==> src/rtl/any1_issue_ctrl.sv <==
// Issue controller: parks scheduler selections in per-class slots, hands them to the
// execution units over valid/ready, and sequences the non-pipelined MDV unit.
//
// MDV FSM states
//   state      | meaning
//   MDV_IDLE   | no MDV op outstanding; class-3 selections may be accepted
//   MDV_ISSUE  | op presented to the unit for exactly one cycle (no ready)
//   MDV_BUSY   | unit working, waiting for mdv_done_i
//   MDV_SQUASH | op was flushed; result discarded when mdv_done_i arrives
module any1_issue_ctrl #(
  parameter  int ROB_ENTRIES = 64,
  localparam int ID_W        = $clog2(ROB_ENTRIES)
) (
  input  logic            clk,
  input  logic            rst,
  input  logic [ID_W:0]   sel_i,
  input  logic [1:0]      sel_cls_i,
  input  logic            flush_i,
  input  logic            alu_rdy_i,
  input  logic            mem_rdy_i,
  input  logic            fc_rdy_i,
  input  logic            mdv_done_i,
  output logic            alu_v_o,
  output logic            mem_v_o,
  output logic            fc_v_o,
  output logic            mdv_v_o,
  output logic [ID_W-1:0] alu_id_o,
  output logic [ID_W-1:0] mem_id_o,
  output logic [ID_W-1:0] fc_id_o,
  output logic [ID_W-1:0] mdv_id_o,
  output logic            acc_o,
  output logic            out_v_o,
  output logic [ID_W-1:0] out_id_o,
  output logic            mdv_squash_o,
  output logic [3:0]      busy_o
);

  typedef enum logic [1:0] {
    MDV_IDLE   = 2'd0,
    MDV_ISSUE  = 2'd1,
    MDV_BUSY   = 2'd2,
    MDV_SQUASH = 2'd3
  } mdv_state_t;

  localparam logic [1:0] CLS_MDV = 2'd3;

  mdv_state_t        mdv_state;
  mdv_state_t        mdv_next;
  logic [ID_W-1:0]   mdv_id;
  logic              mdv_squash;

  logic [2:0]        slot_full;
  logic [ID_W-1:0]   slot_id [3];
  logic [2:0]        unit_rdy;

  logic [ID_W-1:0]   sel_id;
  logic              sel_vld;
  logic              dup;
  logic              room;
  logic              acc;
  logic              mdv_acc;

  assign unit_rdy = {fc_rdy_i, mem_rdy_i, alu_rdy_i};

  // A selection matching any in-flight ID is dropped so it is never issued twice;
  // a draining slot still counts as in flight this cycle.
  always_comb begin
    sel_id  = sel_i[ID_W-1:0];
    sel_vld = !sel_i[ID_W];
    dup     = 1'b0;
    for (int i = 0; i < 3; i++) begin
      if (slot_full[i] && (slot_id[i] == sel_id)) dup = 1'b1;
    end
    if ((mdv_state != MDV_IDLE) && (mdv_id == sel_id)) dup = 1'b1;
    case (sel_cls_i)
      2'd0:    room = !slot_full[0] || unit_rdy[0];
      2'd1:    room = !slot_full[1] || unit_rdy[1];
      2'd2:    room = !slot_full[2] || unit_rdy[2];
      default: room = (mdv_state == MDV_IDLE);
    endcase
    acc     = !rst && sel_vld && !flush_i && !dup && room;
    mdv_acc = acc && (sel_cls_i == CLS_MDV);
  end

  always_ff @(posedge clk) begin
    for (int i = 0; i < 3; i++) begin
      if (rst) begin
        slot_full[i] <= 1'b0;
        slot_id[i]   <= '0;
      end else if (flush_i) begin
        slot_full[i] <= 1'b0;
      end else if (acc && (sel_cls_i == 2'(i))) begin
        slot_full[i] <= 1'b1;
        slot_id[i]   <= sel_id;
      end else if (slot_full[i] && unit_rdy[i]) begin
        slot_full[i] <= 1'b0;
      end
    end
  end

  always_ff @(posedge clk) begin
    if (rst) begin
      out_v_o  <= 1'b0;
      out_id_o <= '0;
    end else begin
      out_v_o <= acc;
      if (acc) out_id_o <= sel_id;
    end
  end

  always_ff @(posedge clk) begin
    if (rst) begin
      mdv_state <= MDV_IDLE;
      mdv_id    <= '0;
    end else begin
      mdv_state <= mdv_next;
      if (mdv_acc) mdv_id <= sel_id;
    end
  end

  // Done during ISSUE cannot happen (minimum occupancy), so ISSUE ignores it.
  always_comb begin
    mdv_next   = mdv_state;
    mdv_squash = 1'b0;
    case (mdv_state)
      MDV_IDLE: begin
        if (mdv_acc) mdv_next = MDV_ISSUE;
      end
      MDV_ISSUE: begin
        mdv_next = flush_i ? MDV_SQUASH : MDV_BUSY;
      end
      MDV_BUSY: begin
        if (mdv_done_i) begin
          mdv_next   = MDV_IDLE;
          mdv_squash = flush_i;
        end else if (flush_i) begin
          mdv_next = MDV_SQUASH;
        end
      end
      MDV_SQUASH: begin
        mdv_squash = 1'b1;
        if (mdv_done_i) mdv_next = MDV_IDLE;
      end
      default: mdv_next = MDV_IDLE;
    endcase
  end

  assign acc_o        = acc;
  assign mdv_squash_o = mdv_squash && !rst;

  assign alu_v_o  = slot_full[0];
  assign mem_v_o  = slot_full[1];
  assign fc_v_o   = slot_full[2];
  assign mdv_v_o  = (mdv_state == MDV_ISSUE);
  assign alu_id_o = slot_id[0];
  assign mem_id_o = slot_id[1];
  assign fc_id_o  = slot_id[2];
  assign mdv_id_o = mdv_id;
  assign busy_o   = {(mdv_state != MDV_IDLE), slot_full};

endmodule
==> config.mk <==
export PLATFORM = asap7
export DESIGN_NAME = any1_issue_ctrl
export DESIGN_NICKNAME = d
export VERILOG_FILES = /design/src/rtl/any1_issue_ctrl.sv
export SDC_FILE = /design/constraint.sdc
export NUM_CORES = 1
export LEC_CHECK = 0
export ABC_AREA = 1
export BUFFER_PORTS_ARGS = -buffer_cell BUFx3_ASAP7_75t_R
export CAP_MARGIN = 20
export CORE_ASPECT_RATIO = 0.7
export CORE_UTILIZATION = 40
export CORNER = WC
export CTS_BUF_LIST = BUFx4_ASAP7_75t_R BUFx8_ASAP7_75t_R
export CTS_CLUSTER_DIAMETER = 5
export DETAILED_ROUTE_END_ITERATION = 16
export HOLD_SLACK_MARGIN = 10.0
export SKIP_CTS_REPAIR_TIMING = 1
export SYNTH_ARGS = -nofsm -noshare
export SYNTH_HDL_FRONTEND = slang
export SYNTH_SLANG_ARGS = --single-unit
==> constraint.sdc <==
# times in ps, capacitances in fF
create_clock -name clk -period 650 [get_ports clk]
set_clock_uncertainty 15 [all_clocks]
set_input_delay 130 -clock clk [delete_from_list [all_inputs] [get_ports clk]]
set_output_delay 130 -clock clk [all_outputs]
set_load 2 [all_outputs]
==> results_tabular.tex, run 1 <==
\begin{tabular}{lr}
\hline
Metric & Value \\
\hline
\multicolumn{2}{l}{\textbf{Run status}} \\
\quad Result of the run & finished clean \\
\multicolumn{2}{l}{\textbf{Logic synthesis}} \\
\quad Post-Synthesis Mean Instance Area & between 0.1 and 0.15 sq um \\
\quad Post-synth design cell area & 31.8 sq um \\
\quad Count of cell types in the netlist & 27 \\
\quad Largest area contributor in the synthesized netlist & DFFHQNx1\_ASAP7\_75t\_R \\
\quad Number of instances in the synthesized netlist & 253 \\
\quad Share of the synthesized area in the top cell type & between 30\% and 40\% \\
\quad Count of yosys warnings during synthesis & 1 \\
\quad Synthesized flop and latch total & 36 \\
\quad Cell types occupying the most area after synthesis & DFFHQNx1\_ASAP7\_75t\_R (33\%), NAND2x1\_ASAP7\_75t\_R (10\%), OAI21x1\_ASAP7\_75t\_R (8.8\%), INVx1\_ASAP7\_75t\_R (6.0\%), XNOR2x2\_ASAP7\_75t\_R (6.0\%) \\
\quad Syn\_nets & 269 \\
\quad Sequential fraction of the synthesis area & 33.0\% \\
\multicolumn{2}{l}{\textbf{STA}} \\
\quad Rel. slew slack & 60.5\% \\
\quad Slew at the pin closest to its max-slew limit & 127 ps \\
\quad Final-layout setup total negative slack & 0 ps \\
\quad Post-route minimum period & 595 ps \\
\quad Maximum clock rate & 1.68 GHz \\
\quad Setup repair after global routing missed its margin & false \\
\quad Final critical-path share of the clock period & 91.6\% \\
\quad Smallest setup slack after layout & 54.9 ps \\
\quad Max-slew violation total from the final report & 0 \\
\quad Post-route worst hold slack & 60.1 ps \\
\quad Total count of hold-check failures in the final report & 0 \\
\quad Count of endpoints failing setup in the final report & 0 \\
\multicolumn{2}{l}{\textbf{Hold path}} \\
\quad Hold Path Class & primary input to flop \\
\quad Destination of the worst hold path & mdv\_state[0] \\
\quad Launch instance of the worst min-delay path & rst \\
\quad Min-Delay Path Depth & 2 \\
\multicolumn{2}{l}{\textbf{CTS}} \\
\quad Clock-pin slew reported for the worst setup and hold paths after clock tree synthesis & $\sim$35 ps \\
\quad Clk root buf & BUFx4\_ASAP7\_75t\_R \\
\quad TritonCTS Buffers & 5 \\
\quad \# H-tree levels & 2 \\
\quad Clk sinks & 36 \\
\quad CTS Buffer Depth & 2 \\
\quad Clock latency of the later-clocked register in the worst-skew pair & 80 ps \\
\quad CTS tree & built \\
\multicolumn{2}{l}{\textbf{Placement}} \\
\quad \# port buffers & 56 \\
\quad Final estimated routing congestion in global placement & approximately 0.52 \\
\quad Final HPWL DP & 498 um \\
\quad Cell count after placement & between 300 and 400 \\
\quad Worst slack at placement & 74.1 ps \\
\multicolumn{2}{l}{\textbf{Floorplan}} \\
\quad I/O pin count & between 50 and 60 \\
\quad Initial core utilization & 41.3\% \\
\quad Standard-cell rows & 27 \\
\quad Width of the die & 12.7 um \\
\quad Core Area & 77.2 sq um \\
\quad Die area & about 120 sq um \\
\quad Die Ht & roughly 9.5 um \\
\multicolumn{2}{l}{\textbf{Drt}} \\
\quad Vias per inst & 5.85 \\
\quad Routed vias & 2,116 \\
\quad Routed length on M4 & 40 um \\
\quad Total wire length & 608 um \\
\quad Number of nets with antenna violations after detailed routing & 0 \\
\quad Routed length per instance & between 1.5 and 2 um \\
\quad DRC errors left & 0 \\
\quad First drt pass iteration count & 3 \\
\quad Routed wire length on M3 & 237 um \\
\quad Number of violations reported at the end of detailed-routing iteration 0 & 35 \\
\quad Total routed wire length on the M2 layer & $\sim$300 um \\
\multicolumn{2}{l}{\textbf{Layout}} \\
\quad Final cell count without fillers & 362 \\
\quad Filler cells & 418 \\
\quad \# nets final & between 300 and 400 \\
\quad Multi-input gate area in the final layout & 17.7 sq um \\
\quad Sequential cell area & 10.5 sq um \\
\quad Number of antenna repair diodes & 0 \\
\quad Area Growth Syn to Fin & 19.1\% \\
\quad Fraction of layout cells with a size suffix above 1 & 38.3\% \\
\multicolumn{2}{l}{\textbf{Pwr}} \\
\quad Leakage & about 0.55 uW \\
\quad Worst supply voltage drop on vdd & between 1000 and 1500 uV \\
\quad Power density over the cells & 2900 nW/um\^{}2 \\
\multicolumn{2}{l}{\textbf{Setup path}} \\
\quad Worst setup SP type & flop \\
\quad Data required time of the critical path & 505 ps \\
\quad Kind of capture point of the worst setup path & primary output \\
\quad End of the worst register-to-register path & slot\_id[2][2] \\
\quad Data arrival at the endpoint of the critical path & 450 ps \\
\quad Critical setup path kind & flop to primary output \\
\quad Maximum fanout encountered on the critical timing path & 10 \\
\quad Register-to-Register Path Depth & 12 \\
\quad Startpoint of the lowest-slack register-to-register path & slot\_id[0][1] \\
\quad Slack of the worst reg-to-reg path & between 100 and 150 ps \\
\multicolumn{2}{l}{\textbf{Global route}} \\
\quad Sum of overflow across all layers after global routing & 0 \\
\quad Largest net degree at the start of global routing & 12 \\
\quad First-pass GRT wire length & 973 um \\
\quad Via count of the first global-routing pass & 1,990 \\
\quad Overall Global Routing Usage & between 6 and 7\% \\
\multicolumn{2}{l}{\textbf{Flow run}} \\
\quad Maximum capacitance violations & 0 \\
\hline
\end{tabular}
## placed cells by master, fill, tap and decap left out, types with 2 or more instances in the layout
cell type / instances
OA21x2_ASAP7_75t_R: 8
BUFx2_ASAP7_75t_R: 3
DFFHQNx1_ASAP7_75t_R: 36
AND3x1_ASAP7_75t_R: 2
INVx1_ASAP7_75t_R: 44
XOR2x2_ASAP7_75t_R: 9
INVx2_ASAP7_75t_R: 4
NAND3x1_ASAP7_75t_R: 3
AND2x2_ASAP7_75t_R: 2
NAND2x2_ASAP7_75t_R: 4
NOR2x2_ASAP7_75t_R: 4
XNOR2x2_ASAP7_75t_R: 12
NAND2x1_ASAP7_75t_R: 37
NOR2x1_ASAP7_75t_R: 21
AO21x1_ASAP7_75t_R: 7
BUFx3_ASAP7_75t_R: 56
AND2x4_ASAP7_75t_R: 6
OAI21x1_ASAP7_75t_R: 24
BUFx4_ASAP7_75t_R: 6
AOI21x1_ASAP7_75t_R: 13
## layout make-up
cell class / instances / share of cell area (%)
sequential: 36 / 27.7
inverter: 48 / 5.69
clock inverter: 1 / 0.231
timing repair buffer: 59 / 13.5
clock buffer: 7 / 2.08
tap: 54 / 4.15
multi-input combinational: 157 / 46.7
## layer usage
| metal | up-vias | share of wire (%) | GRT usage [%] |
|---|---|---|---|
| M7 | - | 0 | 0 |
| M5 | 0 | 4.4 | 2.63 |
| M6 | 0 | 0 | 0 |
| M4 | 38 | 6.6 | 2.17 |
| M3 | 115 | 39 | 10.4 |
| M2 | 1094 | 50 | 16.8 |
| M1 | 869 | - | - |
## logic make-up after synthesis
family / synth area share, %
and+or+nand+nor: 26.0
buffers and inverters: 11.5
AOI/OAI and AO/OA: 19.0
DFF: 33.0
xor gates and xnor gates: 10.6
## critical path, stage by stage (launching register included)
cell and delay [ps]:
DFFHQNx1_ASAP7_75t_R 99, INVx1_ASAP7_75t_R 34, NAND2x1_ASAP7_75t_R 16, AND2x2_ASAP7_75t_R 32
NAND2x1_ASAP7_75t_R 26, NOR2x2_ASAP7_75t_R 22, NOR2x2_ASAP7_75t_R 21, NAND2x2_ASAP7_75t_R 22
NOR2x2_ASAP7_75t_R 48, BUFx3_ASAP7_75t_R 47
## cell usage after synthesis
master,count
AOI21x1_ASAP7_75t_R,13
INVx2_ASAP7_75t_R,4
OR2x2_ASAP7_75t_R,1
INVx1_ASAP7_75t_R,44
OA21x2_ASAP7_75t_R,8
DFFHQNx1_ASAP7_75t_R,36
NAND2x1_ASAP7_75t_R,37
OA211x2_ASAP7_75t_R,1
BUFx2_ASAP7_75t_R,4
BUFx3_ASAP7_75t_R,1
XOR2x2_ASAP7_75t_R,9
AOI211x1_ASAP7_75t_R,1
AND2x4_ASAP7_75t_R,6
NAND2x2_ASAP7_75t_R,4
OAI21x1_ASAP7_75t_R,24
OR3x1_ASAP7_75t_R,1
NAND3x1_ASAP7_75t_R,3
XNOR2x2_ASAP7_75t_R,12
NOR2x1_ASAP7_75t_R,21
AO21x1_ASAP7_75t_R,7
BUFx6f_ASAP7_75t_R,5
NOR3x1_ASAP7_75t_R,1
AND2x2_ASAP7_75t_R,2
NOR2x2_ASAP7_75t_R,4
AND3x1_ASAP7_75t_R,2
BUFx4f_ASAP7_75t_R,1
BUFx12f_ASAP7_75t_R,1
## state kept, by name, indices dropped and copies added, names as in the netlist
name and count:
slot_id 18, mdv_id_o 6, out_id_o 6, slot_full 3, mdv_state 2, out_v_o 1
## how the worst max path moves through the flow
stage	endpoint	slack, ps	cells past startpoint	start
3_3_place_gp	acc_o	76	9	sel_i[2]
5_1_grt	acc_o	32	9	slot_id[0][1]
6_report	acc_o	55	9	slot_id[0][1]
4_1_cts	acc_o	52	9	slot_id[0][1]
3_5_place_dp	acc_o	74	9	sel_i[2]
2_1_floorplan	acc_o	120	9	sel_i[0]
## power breakdown
group	total [uW]	internal [uW]	switching (uW)
sequential	54.7	53.3	1.31
combinational	19.8	8.81	10.5
clock	35.4	17.6	17.7
total	110	79.8	29.5
## per-stage QoR
stage / util, % / power [uW] / instance area [sq um]
finish: 49.1 / 110 / 37.9
global route: 49.1 / 113 / 37.9
CTS: 49.1 / 111 / 37.9
detailed placement: 48.0 / 76.8 / 37.0
global placement: 48.0 / 76.8 / 37.0
floorplan: - / 72.2 / 31.8
(Power assumes the default switching activity.)
==> run 2, diff against run 1 <==
--- a/config.mk
+++ b/config.mk
@@ -8,13 +8,14 @@
 export ABC_AREA = 1
 export BUFFER_PORTS_ARGS = -buffer_cell BUFx3_ASAP7_75t_R
 export CAP_MARGIN = 20
-export CORE_ASPECT_RATIO = 0.7
+export CORE_ASPECT_RATIO = 1.2
 export CORE_UTILIZATION = 40
 export CORNER = WC
 export CTS_BUF_LIST = BUFx4_ASAP7_75t_R BUFx8_ASAP7_75t_R
 export CTS_CLUSTER_DIAMETER = 5
 export DETAILED_ROUTE_END_ITERATION = 16
 export HOLD_SLACK_MARGIN = 10.0
+export RECOVER_POWER = 100
 export SKIP_CTS_REPAIR_TIMING = 1
 export SYNTH_ARGS = -nofsm -noshare
 export SYNTH_HDL_FRONTEND = slang
==> results_tabular.tex, run 2 (synthesized netlist as in run 1, its figures left out) <==
\begin{tabular}{lr}
\hline
Metric & Value \\
\hline
\multicolumn{2}{l}{\textbf{Run status}} \\
\quad Result of the run & finished clean \\
\multicolumn{2}{l}{\textbf{Drt}} \\
\quad Number of violations reported at the end of detailed-routing iteration 0 & 14 (-60\%) \\
\quad DRC errors left & 0 (unchanged) \\
\quad First drt pass iteration count & 3 (unchanged) \\
\quad Routed length per instance & 1.58 um (-5.9\%) \\
\quad Vias per inst & 5.48 (-6.2\%) \\
\quad Routed vias & 2,066 (-2.4\%) \\
\quad Number of nets with antenna violations after detailed routing & 0 (unchanged) \\
\quad Total wire length & 596 um (-2.0\%) \\
\multicolumn{2}{l}{\textbf{STA}} \\
\quad Total count of hold-check failures in the final report & 0 (unchanged) \\
\quad Rel. slew slack & 61.0\% (+0.58 points) \\
\quad Final critical-path share of the clock period & 92.7\% (+1.2 points) \\
\quad Setup repair after global routing missed its margin & false \\
\quad Post-route worst hold slack & 61.8 ps (+1.64 ps) \\
\quad Max-slew violation total from the final report & 0 (unchanged) \\
\quad Post-route minimum period & 603 ps (+7.48 ps) \\
\quad Count of endpoints failing setup in the final report & 0 (unchanged) \\
\quad Slew at the pin closest to its max-slew limit & 125 ps (-1.86 ps) \\
\quad Final-layout setup total negative slack & 0 ps (unchanged) \\
\quad Maximum clock rate & 1.66 GHz (-1.2\%) \\
\multicolumn{2}{l}{\textbf{Hold path}} \\
\quad Min-Delay Path Depth & 2 (unchanged) \\
\quad Launch instance of the worst min-delay path & rst \\
\quad Hold Path Class & primary input to flop \\
\quad Destination of the worst hold path & mdv\_state[0] \\
\multicolumn{2}{l}{\textbf{Setup path}} \\
\quad Critical setup path kind & flop to primary output \\
\quad Register-to-Register Path Depth & 12 (unchanged) \\
\quad Data arrival at the endpoint of the critical path & 458 ps (+7 ps) \\
\quad Kind of capture point of the worst setup path & primary output \\
\quad End of the worst register-to-register path & slot\_id[2][0] \\
\quad Longest individual stage delay on the worst path & 99 ps (about the same) \\
\quad Startpoint of the lowest-slack register-to-register path & slot\_id[0][1] \\
\quad Number of buffer and inverter instances along the worst setup path & 2 (unchanged) \\
\quad List of cells traversed by the critical path & INVx1 > NAND2x1 > AND2x2 > NAND2x1 > NOR2x2 > NOR2x1 > NAND2x2 > NOR2x2 > BUFx2 \\
\quad Cell class contributing the biggest share of worst-path delay & simple AND/OR/NAND/NOR gates \\
\quad Slack of the worst reg-to-reg path & 109 ps (-40 ps) \\
\quad Maximum fanout encountered on the critical timing path & 11 (+1) \\
\quad Worst setup SP type & flop \\
\quad Data required time of the critical path & 505 ps (about the same) \\
\quad Cell at the slowest stage of the critical path & DFFHQNx1\_ASAP7\_75t\_R \\
\multicolumn{2}{l}{\textbf{Layout}} \\
\quad Number of antenna repair diodes & 0 (unchanged) \\
\quad Area Growth Syn to Fin & 17.2\% \\
\quad Share of the core filled with cells & 48.7\% (-0.41 points) \\
\quad Commonest non-fill, non-tap cell in the layout & INVx1\_ASAP7\_75t\_R \\
\quad Max reg flops & 18 (unchanged) \\
\quad \# nets final & 322 (-0.31\%) \\
\quad Top reg by flops & slot\_id \\
\quad Most frequent cells in the layout & INVx1\_ASAP7\_75t\_R (46), BUFx2\_ASAP7\_75t\_R (42), NAND2x1\_ASAP7\_75t\_R (37) \\
\quad Fraction of layout cells with a size suffix above 1 & 37.1\% (-1.2 points) \\
\multicolumn{2}{l}{\textbf{CTS}} \\
\quad CTS tree & built \\
\quad Clk sinks & 36 (unchanged) \\
\quad \# H-tree levels & 2 (unchanged) \\
\quad Clk root buf & BUFx4\_ASAP7\_75t\_R \\
\quad Clock latency of the later-clocked register in the worst-skew pair & 79 ps (about the same) \\
\quad TritonCTS Buffers & 5 (unchanged) \\
\quad CTS Buffer Depth & 2 (unchanged) \\
\quad Clock-pin slew reported for the worst setup and hold paths after clock tree synthesis & 32 ps (-3 ps) \\
\multicolumn{2}{l}{\textbf{Pwr}} \\
\quad Worst supply voltage drop on vdd & 701 uV (-41\%) \\
\quad Power density over the cells & 2920 nW/um\^{}2 (+0.89\%) \\
\quad Leakage & 0.494 uW (-11\%) \\
\multicolumn{2}{l}{\textbf{Floorplan}} \\
\quad Width of the die & 10.1 um (-20\%) \\
\quad Initial core utilization & 41.6\% (+0.33 points) \\
\quad Core Area & 76.5 sq um (-0.79\%) \\
\quad I/O pin count & 57 (unchanged) \\
\quad Die area & 119 sq um (-0.34\%) \\
\quad Standard-cell rows & 35 (+30\%) \\
\quad Die Ht & 11.8 um (+24\%) \\
\multicolumn{2}{l}{\textbf{Flow run}} \\
\quad Maximum capacitance violations & 0 (unchanged) \\
\multicolumn{2}{l}{\textbf{Global route}} \\
\quad First-pass GRT wire length & 949 um (-2.5\%) \\
\quad Largest net degree at the start of global routing & 13 (+1) \\
\quad Overall Global Routing Usage & 6.44\% (-0.055 points) \\
\quad Via count of the first global-routing pass & 2,048 (+2.9\%) \\
\quad Sum of overflow across all layers after global routing & 0 (unchanged) \\
\multicolumn{2}{l}{\textbf{Placement}} \\
\quad Final estimated routing congestion in global placement & 0.546 (+4.7\%) \\
\quad \# port buffers & 56 (unchanged) \\
\quad Final HPWL DP & 500 um (+0.46\%) \\
\hline
\end{tabular}
-- run 2: metrics by stage --
step	area [sq um]	worst slack (ps)	std cells	power (uW)
global placement	37.4	69.6	369	76.7
CTS	38.3	53.8	377	111
global route	37.3	27.8	377	113
floorplan	31.8	120	253	72.2
finish	37.3	47.4	377	109
detailed placement	37.4	65.3	369	76.7
-- run 2: layout make-up --
class | instances | area (sq um)
tap | 70 | 2.04
fill | 475 | 39.2
clock buffer | 8 | 0.889
timing repair buffer | 58 | 4.46
multi-input combinational | 157 | 17.3
sequential | 36 | 10.5
inverter | 48 | 2.13
-- run 2: power breakdown --
group	total [uW]	switching, uW	internal [uW]	leakage, uW
clock network	35.6	16.4	19.1	0.0149
registers	54.8	1.31	53.4	0.0916
logic	18.7	10.2	8.10	0.387
total	109	27.9	80.6	0.494
-- run 2: worst max path at each step --
stage / from / to / slack [ps] / cells after the start
floorplan: sel_i[0] / acc_o / 120 / 9
global placement: sel_i[0] / slot_id[0][3] / 70 / 12
detailed placement: sel_i[0] / slot_id[0][2] / 65 / 12
CTS: slot_id[0][0] / acc_o / 54 / 8
global route: slot_id[0][0] / acc_o / 28 / 8
finish: slot_id[0][1] / acc_o / 47 / 9
-- run 2: metal layers --
layer	vias up	global-route usage, %	routed length [um]
M1	867	-	-
M2	1074	13.2	227
M3	86	13.3	293
M4	39	2.16	40
M5	0	2.63	34
M6	0	0	0
M7	-	0	0
==> run 3, diff against run 2 <==
--- a/config.mk
+++ b/config.mk
@@ -15,7 +15,9 @@
 export CTS_CLUSTER_DIAMETER = 5
 export DETAILED_ROUTE_END_ITERATION = 16
 export HOLD_SLACK_MARGIN = 10.0
+export PLACE_DENSITY_LB_ADDON = 0.05
 export RECOVER_POWER = 100
+export SETUP_SLACK_MARGIN = 20.0
 export SKIP_CTS_REPAIR_TIMING = 1
 export SYNTH_ARGS = -nofsm -noshare
 export SYNTH_HDL_FRONTEND = slang
==> constraint.sdc (replaced) <==
# times in ps, capacitances in fF
create_clock -name clk -period 580 [get_ports clk]
set_clock_uncertainty 15 [all_clocks]
set_input_delay 116 -clock clk [delete_from_list [all_inputs] [get_ports clk]]
set_output_delay 116 -clock clk [all_outputs]
set_load 2 [all_outputs]
==> results_tabular.tex, run 3 (synthesized netlist as in run 1, its figures left out) <==
\begin{tabular}{lr}
\hline
Metric & Value \\
\hline
\multicolumn{2}{l}{\textbf{Run status}} \\
\quad Result of the run & finished clean \\
\multicolumn{2}{l}{\textbf{Layout}} \\
\quad Number of antenna repair diodes & 0 (unchanged) \\
\quad Sequential cell area & 10.5 sq um (unchanged) \\
\quad Max reg flops & 18 (unchanged) \\
\quad Area Growth Syn to Fin & 19.1\% \\
\quad Top reg by flops & slot\_id \\
\quad Filler cells & 496 (+4.4\%) \\
\quad Final cell count without fillers & 386 (+2.4\%) \\
\quad Most frequent cells in the layout & BUFx2\_ASAP7\_75t\_R (51), INVx1\_ASAP7\_75t\_R (46), NAND2x1\_ASAP7\_75t\_R (39) \\
\quad Commonest non-fill, non-tap cell in the layout & BUFx2\_ASAP7\_75t\_R \\
\quad Multi-input gate area in the final layout & 17.2 sq um (-0.67\%) \\
\quad \# nets final & 332 (+3.1\%) \\
\quad Fraction of layout cells with a size suffix above 1 & 38.3\% (+1.2 points) \\
\multicolumn{2}{l}{\textbf{STA}} \\
\quad Total count of hold-check failures in the final report & 0 (unchanged) \\
\quad Final-layout setup total negative slack & 0 ps (unchanged) \\
\quad Post-route worst hold slack & 46.9 ps (-14.9 ps) \\
\quad Slew at the pin closest to its max-slew limit & 126 ps (+1.73 ps) \\
\quad Setup repair after global routing missed its margin & false \\
\quad Max-slew violation total from the final report & 0 (unchanged) \\
\quad Rel. slew slack & 60.5\% (-0.54 points) \\
\quad Count of endpoints failing setup in the final report & 0 (unchanged) \\
\quad Post-route minimum period & 547 ps \\
\quad Maximum clock rate & 1.83 GHz \\
\quad Smallest setup slack after layout & 32.5 ps (-14.9 ps) \\
\quad Final critical-path share of the clock period & 94.4\% \\
\multicolumn{2}{l}{\textbf{Global route}} \\
\quad Largest net degree at the start of global routing & 12 (-1) \\
\quad Overall Global Routing Usage & 6.78\% (+0.33 points) \\
\quad GR M2 Demand/Resource & 14.8\% (+1.7 points) \\
\quad Busiest layer in global routing & M2 \\
\quad First-pass GRT wire length & 988 um (+4.1\%) \\
\quad Sum of overflow across all layers after global routing & 0 (unchanged) \\
\quad Via count of the first global-routing pass & 2,117 (+3.4\%) \\
\quad M3 track utilization from global routing & 13.4\% (+0.026 points) \\
\quad M4 Usage GRT & 2.54\% (+0.38 points) \\
\multicolumn{2}{l}{\textbf{Drt}} \\
\quad Routed vias & 2,125 (+2.9\%) \\
\quad Total wire length & 622 um (+4.4\%) \\
\quad First drt pass iteration count & 2 (-1) \\
\quad Number of violations reported at the end of detailed-routing iteration 0 & 35 (+21) \\
\quad Number of nets with antenna violations after detailed routing & 0 (unchanged) \\
\quad Vias per inst & 5.51 (+0.46\%) \\
\quad Routed length per instance & 1.61 um (+1.9\%) \\
\quad DRC errors left & 0 (unchanged) \\
\multicolumn{2}{l}{\textbf{Setup path}} \\
\quad Critical setup path kind & flop to primary output \\
\quad Maximum fanout encountered on the critical timing path & 4 (-7) \\
\quad Data required time of the critical path & 449 ps (-56 ps) \\
\quad Cell class contributing the biggest share of worst-path delay & simple AND/OR/NAND/NOR gates \\
\quad Worst setup SP type & flop \\
\quad Cell at the slowest stage of the critical path & DFFHQNx1\_ASAP7\_75t\_R \\
\quad Number of buffer and inverter instances along the worst setup path & 1 (-1) \\
\quad Longest individual stage delay on the worst path & 98 ps (about the same) \\
\quad Data arrival at the endpoint of the critical path & 416 ps (-41 ps) \\
\quad List of cells traversed by the critical path & XNOR2x2 > NOR2x1 > NAND2x1 > NOR2x2 > NOR2x2 > NAND2x2 > NOR2x1 > BUFx3 \\
\quad Kind of capture point of the worst setup path & primary output \\
\multicolumn{2}{l}{\textbf{Floorplan}} \\
\quad Standard-cell rows & 35 (unchanged) \\
\quad Core Area & 76.5 sq um (unchanged) \\
\quad Width of the die & 10.1 um (unchanged) \\
\quad Die Ht & 11.8 um (unchanged) \\
\quad I/O pin count & 57 (unchanged) \\
\quad Die area & 119 sq um (unchanged) \\
\quad Initial core utilization & 41.6\% (unchanged) \\
\multicolumn{2}{l}{\textbf{CTS}} \\
\quad TritonCTS Buffers & 5 (unchanged) \\
\quad CTS tree & built \\
\quad Clock-pin slew reported for the worst setup and hold paths after clock tree synthesis & 34 ps (+2 ps) \\
\quad \# H-tree levels & 2 (unchanged) \\
\quad Clock latency of the later-clocked register in the worst-skew pair & 79 ps (about the same) \\
\quad Clk sinks & 36 (unchanged) \\
\quad Clk root buf & BUFx4\_ASAP7\_75t\_R \\
\quad CTS Buffer Depth & 2 (unchanged) \\
\multicolumn{2}{l}{\textbf{Placement}} \\
\quad Final HPWL DP & 508 um (+1.7\%) \\
\quad \# port buffers & 56 (unchanged) \\
\quad Cell count after placement & 372 (+0.81\%) \\
\quad Final estimated routing congestion in global placement & 0.531 (-2.7\%) \\
\quad Worst slack at placement & 31.9 ps (-33.4 ps) \\
\multicolumn{2}{l}{\textbf{Pwr}} \\
\quad Worst supply voltage drop on vdd & 994 uV (+42\%) \\
\quad Final Total Pwr & 122 uW (+12\%) \\
\quad Leakage & 0.508 uW (+2.9\%) \\
\quad Power density over the cells & 3230 nW/um\^{}2 (+10\%) \\
\multicolumn{2}{l}{\textbf{Hold path}} \\
\quad Hold Path Class & primary input to flop \\
\multicolumn{2}{l}{\textbf{Flow run}} \\
\quad Maximum capacitance violations & 0 (unchanged) \\
\hline
\end{tabular}
run 3: cell types whose count changed in the layout (fill, tap and decap cells not counted), sizes merged:
cell,previous run,this run
BUF,66,75
run 3: layer usage:
metal / wire [um] / vias up
M4: 45 / 38
M5: 32 / 0
M2: 248 / 1097
M1: - / 886
M6: 0 / 0
M3: 295 / 104
M7: 0 / -
run 3: cell type report:
class,instances,area share (%)
flip-flops and latches,36,27.7
repair buffers,68,13.7
multi-input cells,157,45.3
well taps,70,5.39
clock buffers,7,2.27
inverters,48,5.62
run 3: worst paths after layout:
kind / from / end / slack (ps) / cells after the start
min: rst / mdv_id_o[4] / 47 / 2
max: slot_id[0][3] / acc_o / 33 / 8
min reg2reg: slot_id[2][1] / slot_id[2][1] / 61 / 1
max reg2reg: slot_id[0][3] / slot_id[1][3] / 79 / 11
run 3: where the power goes:
group | switching (uW) | leakage (uW) | internal, uW
combinational | 11.6 | 0.401 | 9.38
sequential | 1.37 | 0.0916 | 59.8
clock | 18.5 | 0.0149 | 21.2
total | 31.5 | 0.508 | 90.4
run 3: stage by stage:
step / instance area, sq um / utilization (%)
detailed placement: 37.7 / 49.2
CTS: 38.5 / 50.3
finish: 37.9 / 49.5
floorplan: 31.8 / -
global placement: 37.7 / 49.2
global route: 37.9 / 49.5
